File: src/rtl/dmem_access_unit.sv
// Memory-stage data-memory sequencer: runs one req/ack transaction per load/store
// and stalls the pipeline until the access completes, times out, or is dropped.
module dmem_access_unit #(
    parameter int unsigned TIMEOUT  = 16,
    parameter logic [31:0] ERR_DATA = 32'hDEAD_BEEF
) (
    input  logic        clk,
    input  logic        rst,
    input  logic        ex_mem_read,
    input  logic        ex_mem_write,
    input  logic [31:0] ex_addr,
    input  logic [31:0] ex_wdata,
    output logic        mem_req,
    output logic        mem_we,
    output logic [31:0] mem_addr,
    output logic [31:0] mem_wdata,
    input  logic        mem_ack,
    input  logic [31:0] mem_rdata,
    output logic [31:0] rd_data,
    output logic        pipe_write_en,
    output logic        align_err,
    output logic        bus_err
);

    localparam int unsigned CNT_W = 8;
    localparam logic [CNT_W-1:0] CNT_LAST = CNT_W'(TIMEOUT - 1);

    typedef enum logic [1:0] {
        IDLE = 2'd0,
        BUSY = 2'd1,
        DONE = 2'd2
    } state_t;

    state_t             state, state_nx;
    logic [CNT_W-1:0]   cnt, cnt_nx;
    logic               req_nx, we_nx, align_nx, bus_nx;
    logic [31:0]        addr_nx, wdata_nx, rd_nx;
    logic               access, aligned;

    assign access  = ex_mem_read | ex_mem_write;
    assign aligned = (ex_addr[1:0] == 2'b00);

    // State and output registers
    always_ff @(posedge clk or posedge rst) begin
        if (rst) begin
            state     <= IDLE;
            cnt       <= '0;
            mem_req   <= 1'b0;
            mem_we    <= 1'b0;
            mem_addr  <= '0;
            mem_wdata <= '0;
            rd_data   <= '0;
            align_err <= 1'b0;
            bus_err   <= 1'b0;
        end else begin
            state     <= state_nx;
            cnt       <= cnt_nx;
            mem_req   <= req_nx;
            mem_we    <= we_nx;
            mem_addr  <= addr_nx;
            mem_wdata <= wdata_nx;
            rd_data   <= rd_nx;
            align_err <= align_nx;
            bus_err   <= bus_nx;
        end
    end

    // Next-state, next-register values and the combinational stall
    always_comb begin
        state_nx      = state;
        cnt_nx        = cnt;
        req_nx        = mem_req;
        we_nx         = mem_we;
        addr_nx       = mem_addr;
        wdata_nx      = mem_wdata;
        rd_nx         = rd_data;
        align_nx      = 1'b0;
        bus_nx        = 1'b0;
        pipe_write_en = 1'b1;

        case (state)
            IDLE: begin
                if (access) begin
                    if (aligned) begin
                        pipe_write_en = 1'b0;
                        addr_nx       = {ex_addr[31:2], 2'b00};
                        wdata_nx      = ex_wdata;
                        we_nx         = ex_mem_write;
                        req_nx        = 1'b1;
                        cnt_nx        = '0;
                        state_nx      = BUSY;
                    end else begin
                        rd_nx    = '0;
                        align_nx = 1'b1;
                    end
                end
            end
            BUSY: begin
                pipe_write_en = 1'b0;
                // An ack in the expiry cycle still completes the access normally
                if (mem_ack) begin
                    rd_nx    = mem_we ? 32'h0 : mem_rdata;
                    req_nx   = 1'b0;
                    state_nx = DONE;
                end else if (cnt == CNT_LAST) begin
                    rd_nx    = mem_we ? 32'h0 : ERR_DATA;
                    req_nx   = 1'b0;
                    bus_nx   = 1'b1;
                    state_nx = DONE;
                end else begin
                    cnt_nx = cnt + CNT_W'(1);
                end
            end
            DONE: begin
                state_nx = IDLE;
            end
            default: begin
                state_nx = IDLE;
            end
        endcase
    end

endmodule
File: config.mk
export PLATFORM = ihp-sg13g2
export DESIGN_NAME = dmem_access_unit
export DESIGN_NICKNAME = d
export VERILOG_FILES = /design/src/rtl/dmem_access_unit.sv
export SDC_FILE = /design/constraint.sdc
export NUM_CORES = 1
export LEC_CHECK = 0
export BUFFER_PORTS_ARGS = -buffer_cell sg13g2_buf_2
export CAP_MARGIN = 20
export CORE_MARGIN = 18
export CORE_UTILIZATION = 53
export DETAILED_ROUTE_END_ITERATION = 10
export HOLD_SLACK_MARGIN = 0.1
export PLACE_DENSITY = 0.87
export SLEW_MARGIN = 10
export SYNTH_ARGS = -nofsm -noshare
export SYNTH_HDL_FRONTEND = slang
export SYNTH_SLANG_ARGS = --single-unit
File: constraint.sdc
create_clock -name clk -period 8.4 [get_ports clk]
set_clock_uncertainty 0.15 [all_clocks]
set_input_delay 1.68 -clock clk [delete_from_list [all_inputs] [get_ports clk]]
set_output_delay 1.68 -clock clk [all_outputs]
set_load 0.005 [all_outputs]
Yosys cells after proc, flatten, opt, wreduce, memory -nomap -nowiden
Index checks and enable logic that the tools add are counted. Widths: inputs -> output; s select.

Memories kept: 0. RAM bits: 0. Bits of input ports: 101. Bits in read-only memories: 0. Latch bits: 0. Bits in registers: 108.

Multiply operators: 0. Equality and inequality tests: 8. $lt $le $gt $ge: 0. Add/sub/neg operators: 1. Multiplexer cells: 30. Div/mod/pow operators: 0. Reductions and logical operators: 8. Shift operators: 0. Bitwise operators: 1.

Operator list (number): $mux 32 (6); $pmux 32 s2 (1); $mux 8 (4); $pmux 8 s2 (1); $mux 1 (11); $ne 2x2->1 const B (5); $add 8x1->8 const B (1); $eq 8x4->1 const B (1); $mux 2 (4); $reduce_and 4->1 (2); $reduce_and 3->1 (2); $reduce_and 5->1 (1); $logic_not 2->1 (2); $pmux 1 s2 (2); $pmux 2 s2 (1); $ne 3x3->1 const B (1); $eq 2x1->1 const B (1); $reduce_bool 2->1 (1); $or 1x1->1 (1).

Logic depth before layout (Yosys ltp)
Gate-level depths: netlist of run 1.

Depth after elaboration: 4. Gate-level depth with buffers: 7. Gate-level depth less buffers: 4.

Least setup slack after synthesis of run 1
No wires, ideal clock.

Path kind: input port to output port. From: input port ex_mem_read. To: output port pipe_write_en. Path slack: 4.616 ns. Buffers on the path: 0. Data required time: 6.570 ns. Stages on the path: 3. Arrival: 1.954 ns. Cell sequence: or2_1 nand2_1 a21o_1.

Cells in the longest elaborated chain, start to end: 3.

RTL lines: from (decl) (RTL line 9) `input logic ex_mem_read,`; $or 1x1->1 (RTL line 40) `assign access = ex_mem_read | ex_mem_write;`; $mux 1 (RTL line 83) `if (access) begin`; $pmux 1 s2 (RTL line 81) `case (state)`; to (decl) (RTL line 20) `output logic pipe_write_en,`.

Every way passes these cells.

Worst setup path in the final report of run 1
Ends and elaborated chain as after synthesis.

==> reports/metrics.yaml, run 1 <==
pwr:
  p_int_mw: 1.149
  vdd_drop_max_uv: 2203
  p_leak_nw: 398.2
  share_clk_of_total_power_pct: 18.6
  pwr_density_cell_mw_per_mm2: 134.0
  pwr-share-comb_pct: 17.3
  p_total_mw: 1.418
  pwr-share-seq_pct: 64.1
  switchingPower_mw: 0.2685
  swShare_pct: 18.94
setup_path:
  path_max_fanout: 4
  critical-path-slowest-cell: "a21o_1"
  cpMostUsedCell: "buf_2"
  r2r_setup_slack_ns: 6.38
  start_kind: "primary input"
  cp_data_arrival_time_ns: 2.19
  crit_type: "in2out"
  max_stage_delay_ns: 0.15
  path_cells: "buf_2, or2_1, nand2_1, a21o_1, buf_2"
  crit_path_end_kind: "output port"
  critical_path_required_ns: 6.57
final_layout:
  layout-drive-gt1-share_pct: 36.77
  antenna_cells: 0
  layoutNonFillerInstCount: 601
  final_nets: 700
  fillers: 717
  areaGrowthSynthToFinish_pct: 25.59
die:
  io_pins: 202
  fp.dieH_um: 162.1
  dieArea_mm2: 0.02627
  dieWidth_um: 162.1
  coreArea_mm2: 0.01569
  nWellTaps: 0
  start_util_pct: 53.70
  core.rowCount: 33
run_status:
  status: "finished with violations"
  violations: "fanout limit"
routing:
  vias: 3442
  drt_wl_total_um: 17710
  avgViaCountPerCell: 5.727
  first_pass_iters: 4
  drc: 0
  routedWlPerCell_um: 29.47
  drtAntennaViolNets: 0
  drtIter0Drc: 128
  dr_wl_metal3_um: 6708
  wirelength_metal2_um: 10710
  metal4WireLength_um: 279
clocking:
  post_cts_resized: 0
  postCtsHoldBufs: 0
  postCtsSetupBuffers: 0
  htreeDepth: 4
  clkTransAtPathRegs_ns: 0.04
  numClockSinks: 108
  cts_tree: "built"
  cts_buffers: 17
  clockBufferDepth: 2
  cts_root_buf: "buf_4"
  clk_latency_ns: 0.33
sta:
  drv_fanout: 1
  final_max_slew_viol_count: 0
  hold_viol: 0
  hold-worst-slack_ns: 0.1510
  fmax_mhz: 248.6
  tightest_slew_ns: 0.5499
  post-route-period-util_pct: 47.89
  setup_viol: 0
  rsz0062_at_grt: "no"
  maxSlewHeadroom_pct: 78.07
  tns_ns: 0
  min_period_ns: 4.023
min_path:
  hold_path_class: "reg2reg"
synth:
  ys_seq_elements: 108
  avgSynthCellArea_um2: 23.21
  netlist_instances: 363
  seq_area_frac_synth_pct: 62.81
  yosys.cell_types.count: 32
  ys.flop_type: "dfrbpq_1"
  syn_area_mm2: 0.008424
  synth_warnings: 1
global_route:
  overflow: 0
  grt_use_total_pct: 8.824
  grt_max_degree: 17
  grt_pass1_vias: 3532
  antenna_found_initial: 0
  grt_pass1_wl_um: 26040
placed_design:
  port_buffers: 199
  dp_cells: 580
  gp_congestion: 0.5461
  hpwl_um: 14610
job:
  drv_cap: 0
-- layer usage --
layer | GRT usage (%) | part of all wire, %
Metal5 | 0 | 0.062
Metal4 | 0 | 1.6
Metal3 | 11.85 | 38
Metal2 | 25.03 | 60
-- flip-flops by register name, summed over array words and instances, names as in the netlist --
| name | count |
|---|---|
| mem_wdata | 32 |
| rd_data | 32 |
| mem_addr | 30 |
| cnt | 8 |
| state | 2 |
| align_err | 1 |
| bus_err | 1 |
| mem_req | 1 |
| mem_we | 1 |
-- worst max-delay path: cells and delay by family --
kind / cells / cell delay (ns)
AO/OA/AOI/OAI: 1 / 0.15
AND/OR/NAND/NOR: 2 / 0.22
buffers and inverters: 2 / 0.14
-- final timing paths --
kind,from,end,depth (start not counted)
min reg2reg,rd_data[14],rd_data[14],2
min,rd_data[14],rd_data[14],2
max reg2reg,cnt[0],rd_data[8],6
max,ex_mem_read,pipe_write_en,5
max in group asynchronous,rst,rd_data[28],6
min in group asynchronous,rst,mem_addr[8],2
-- power groups by stage --
stage / logic [mW] / registers (mW) / clock network (mW)
final: 0.245 / 0.909 / 0.263
after global routing: 0.266 / 0.921 / 0.287
after CTS: 0.248 / 0.910 / 0.269
after detailed placement: 0.245 / 0.918 / 0
after global placement: 0.240 / 0.913 / 0
after floorplan: 0.129 / 0.910 / 0
-- layout by cell type (no fill, tap or decap), types with 2 or more instances in the layout --
cell type  instances
inv_1             49
dfrbpq_1         108
buf_8             16
tielo              2
mux2_1            86
a21oi_1           28
nand2_1           15
o21ai_1           16
mux2_2             2
buf_1             38
a221oi_1           2
nand4_1            2
nor2b_1            2
nand2b_1           3
a22oi_1            6
nand3_1            6
buf_2            199
nor3_1             2
nor2_1             7
-- layout make-up --
cell class                 instances  area, um^2  share of cell area [%]
tie                                2       14.52                  0.1372
inverter                          45       244.9                   2.315
clock inverter                     4       21.77                  0.2058
timing repair buffer             237        2081                   19.67
sequential                       108        5291                   50.01
multi-input combinational        188        2535                   23.96
clock buffer                      17       391.9                   3.704
-- logic make-up after synthesis --
group	Yosys count	synth area share, %
compound gates	53	6.007
other cells	1	0.08615
buf+inv	66	7.022
simple gates	47	5.083
mux	88	19.00
flops	108	62.81
-- cells in the mapped netlist (2+ instances only) --
cell	number	area [um^2]
nor3_1	2	18.14
mux2_2	2	39.92
nand2_1	15	108.9
nand3_1	6	54.43
nand2b_1	3	27.22
a22oi_1	6	65.09
a21oi_1	28	254.0
a221oi_1	2	29.03
o21ai_1	16	145.2
buf_1	8	58.06
nand4_1	2	21.77
nor2_1	7	50.80
nor2b_1	2	18.14
inv_1	45	244.9
buf_4	6	87.09
buf_8	2	47.17
dfrbpq_1	108	5291
buf_2	2	18.14
mux2_1	86	1560
buf_16	3	136.1
-- stage by stage --
step | area [um^2] | worst slack, ns | utilization (%)
floorplan | 8432 | 4.507 | -
global placement | 10170 | 4.382 | 64.80
detailed placement | 10170 | 4.379 | 64.80
CTS | 10580 | 4.376 | 67.44
global route | 10580 | 4.349 | 67.44
finish | 10580 | 4.377 | 67.44
Note: power is estimated with default switching activity, not from simulation.
==> inputs of run 2 (changes only) <==
- ABC_AREA: not set -> 1
- CORE_UTILIZATION: 53 -> 49
- PLACE_DENSITY: 0.87 -> 0.81
- clock period: 8.4 -> 3.8 ns (I/O delays scaled with it)
==> reports/metrics.yaml, run 2 <==
final_layout:
  areaGrowthSynthToFinish_pct: 26.21  # was 25.59%
  layout-drive-gt1-share_pct: 34.31  # was 36.77%
  reg_top3: "mem_wdata: 32 flops, rd_data: 32 flops, mem_addr: 30 flops"  # unchanged
  multi_input_area_mm2: 0.002395  # was 0.002535 mm^2
  layout_common_cells: "199 x buf_2, 108 x dfrbpq_1, 75 x inv_1"  # was 199 x buf_2, 108 x dfrbpq_1, 86 x mux2_1
  fillers: 811  # was 717
  layoutNonFillerInstCount: 650  # was 601
  layout.cells.most_common: "buf_2"  # unchanged
  final_nets: 749  # was 700
  antenna_cells: 0  # unchanged
  ff_latch_area_mm2: 0.005291  # unchanged
synth:
  synth_compound_area_share_pct: 7.785  # was 6.007%
  syn_area_mm2: 0.008390  # was 0.008424 mm^2
  synthTopCellsByArea: "dfrbpq_1 63%, mux2_1 13%, inv_1 4.6%"  # was dfrbpq_1 63%, mux2_1 19%, a21oi_1 3.0%
  synth_warnings: 1  # unchanged
  synth-simple-area-share_pct: 7.353  # was 5.083%
  yosys-top-cells-count: "108 x dfrbpq_1, 71 x inv_1, 62 x mux2_1"  # was 108 x dfrbpq_1, 86 x mux2_1, 45 x inv_1
  avgSynthCellArea_um2: 20.36  # was 23.21 um^2
  yosysTopAreaCell: "dfrbpq_1"  # unchanged
  synth_comb_area_leader: "multiplexers"  # unchanged
  ys.flop_type: "dfrbpq_1"  # unchanged
  synth.area.mux_share_pct: 13.41  # was 19.00%
  yosysMostFrequentCell: "dfrbpq_1"  # unchanged
  netlist_instances: 412  # was 363
  seq_area_frac_synth_pct: 63.06  # was 62.81%
  synth_top_area_share_pct: 63.06  # was 62.81%
  synth_xor_xnor_area_share_pct: 0  # unchanged
  yosys.cell_types.count: 20  # was 32
  ys_seq_elements: 108  # unchanged
sta:
  hold_viol: 0  # unchanged
  setup_viol: 0  # unchanged
  tns_ns: 0  # unchanged
  rsz0062_at_grt: "no"  # unchanged
  fmax_mhz: 472.9
  drv_fanout: 1  # unchanged
  maxSlewHeadroom_pct: 90.76  # was 78.07%
  tightest_slew_ns: 0.2316  # was 0.5499 ns
  final_max_slew_viol_count: 0  # unchanged
  min_period_ns: 2.114
  postLayoutSetupSlackWorst_ns: 1.686  # was 4.377 ns
  post-route-period-util_pct: 55.64
pwr:
  p_int_mw: 2.505  # was 1.149 mW
  pwr_density_cell_mw_per_mm2: 292.8  # was 134.0 mW/mm^2
  swShare_pct: 19.20  # was 18.94%
  vdd_drop_max_uv: 3974  # was 2203 uV
  pwr-share-seq_pct: 64.0  # was 64.1%
  pwr-share-comb_pct: 17.2  # was 17.3%
  share_clk_of_total_power_pct: 18.8  # was 18.6%
  p_leak_nw: 464.3  # was 398.2 nW
  switchingPower_mw: 0.5952  # was 0.2685 mW
placed_design:
  port_buffers: 199  # unchanged
  hpwl_um: 15290  # was 14610 um
  gp_congestion: 0.5410  # was 0.5461
  pre_cts_ws_ns: 1.535  # was 4.379 ns
  dp_cells: 629  # was 580
min_path:
  hold_path_class: "reg2reg"  # unchanged
  holdPathStages: 2  # unchanged
routing:
  drt_wl_total_um: 18270  # was 17710 um
  avgViaCountPerCell: 5.549  # was 5.727
  drtIter0Drc: 147  # was 128
  drtAntennaViolNets: 0  # unchanged
  vias: 3607  # was 3442
  routedWlPerCell_um: 28.11  # was 29.47 um
  drc: 0  # unchanged
  first_pass_iters: 4  # unchanged
setup_path:
  crit_path_end_kind: "output port"  # unchanged
  critPathLaunch: "ex_mem_write"  # was ex_mem_read
  reg2reg_from: "cnt[0]"  # unchanged
  crit_type: "in2out"  # unchanged
  timing.critical_path.to: "pipe_write_en"  # unchanged
  reg2reg_depth: 11  # was 6
  r2r_setup_slack_ns: 2.06  # was 6.38 ns
  r2r_end: "rd_data[15]"  # was rd_data[8]
  critical_path_required_ns: 2.89  # was 6.57 ns
  start_kind: "primary input"  # unchanged
  path_max_fanout: 3  # was 4
  cp_data_arrival_time_ns: 1.20  # was 2.19 ns
clocking:
  cts_tree: "built"  # unchanged
  cts_buffers: 17  # unchanged
  postCtsHoldBufs: 0  # unchanged
  numClockSinks: 108  # unchanged
  clk_latency_ns: 0.33  # about the same
  htreeDepth: 4  # unchanged
  cts_root_buf: "buf_4"  # unchanged
  postCtsSetupBuffers: 0  # unchanged
  clockBufferDepth: 2  # unchanged
  clkTransAtPathRegs_ns: 0.04  # about the same
  post_cts_resized: 0  # unchanged
die:
  start_util_pct: 50.00  # was 53.70%
  dieWidth_um: 166.9  # was 162.1 um
  coreArea_mm2: 0.01678  # was 0.01569 mm^2
  core.rowCount: 34  # was 33
  dieArea_mm2: 0.02784  # was 0.02627 mm^2
  io_pins: 202  # unchanged
  fp.dieH_um: 166.9  # was 162.1 um
  nWellTaps: 0  # unchanged
run_status:
  violations: "fanout limit"  # unchanged
  status: "finished with violations"  # unchanged
global_route:
  grt_pass1_vias: 3685  # was 3532
  grt_use_total_pct: 8.895  # was 8.824%
  grt_pass1_wl_um: 27710  # was 26040 um
  overflow: 0  # unchanged
  grt_max_degree: 17  # unchanged
  antenna_found_initial: 0  # unchanged
job:
  drv_cap: 0  # unchanged
## run 2: cell type report
type	instances	area share (%)
Clock buffer	17	3.701
Clock inverter	4	0.2056
Inverter	71	3.650
Multi-Input combinational cell	210	22.62
Sequential cell	108	49.97
Tie cell	2	0.1371
Timing Repair Buffer	238	19.72
## run 2: metrics by stage
step / total power [mW] / hold WS, ns / cell area [um^2] / utilization [%]
finish: 3.100 / 0.1484 / 10590 / 63.11
global placement: 2.514 / 0.1265 / 10180 / 60.64
floorplan: 2.250 / 0.1160 / 8397 / -
global route: 3.228 / 0.1674 / 10590 / 63.11
detailed placement: 2.539 / 0.1384 / 10180 / 60.64
CTS: 3.124 / 0.1502 / 10590 / 63.11
## run 2: worst max-delay path: stages
cell and delay, ns:
buf_2 0.06, inv_1 0.04, nand2b_1 0.09, nor2_1 0.09, nor2_1 0.06, nand2_1 0.04
buf_2 0.07
## run 2: worst min path at each step
stage | start | slack, ns | end
after floorplan | cnt[3] | 0.12 | cnt[3]
after global routing | cnt[1] | 0.17 | cnt[1]
final | cnt[3] | 0.15 | cnt[3]
after global placement | cnt[3] | 0.13 | cnt[3]
after CTS | cnt[3] | 0.15 | cnt[3]
after detailed placement | cnt[3] | 0.14 | cnt[3]
## run 2: cell families (layout without fill, tap and decap cells)
kind of cell / Yosys count / count (layout)
compound gates: 72 / 72
buf+inv: 93 / 330
flops: 108 / 108
mux: 62 / 62
other cells: 1 / 2
simple gates: 76 / 76
## run 2: layer usage
layer / wire length, um / track usage (%) / up-vias
Metal2: 11270 / 25.74 / 1674
Metal3: 6731 / 11.63 / 60
Metal4: 273 / 0 / 0
Metal1: - / - / 1873
Metal5: 0 / 0 / -
## run 2: power by group through the flow
stage	combinational, mW	clock [mW]	sequential (mW)
global route	0.584	0.637	2.01
global placement	0.521	0	1.99
floorplan	0.259	0	1.99
detailed placement	0.540	0	2.00
CTS	0.541	0.597	1.99
finish	0.534	0.583	1.98
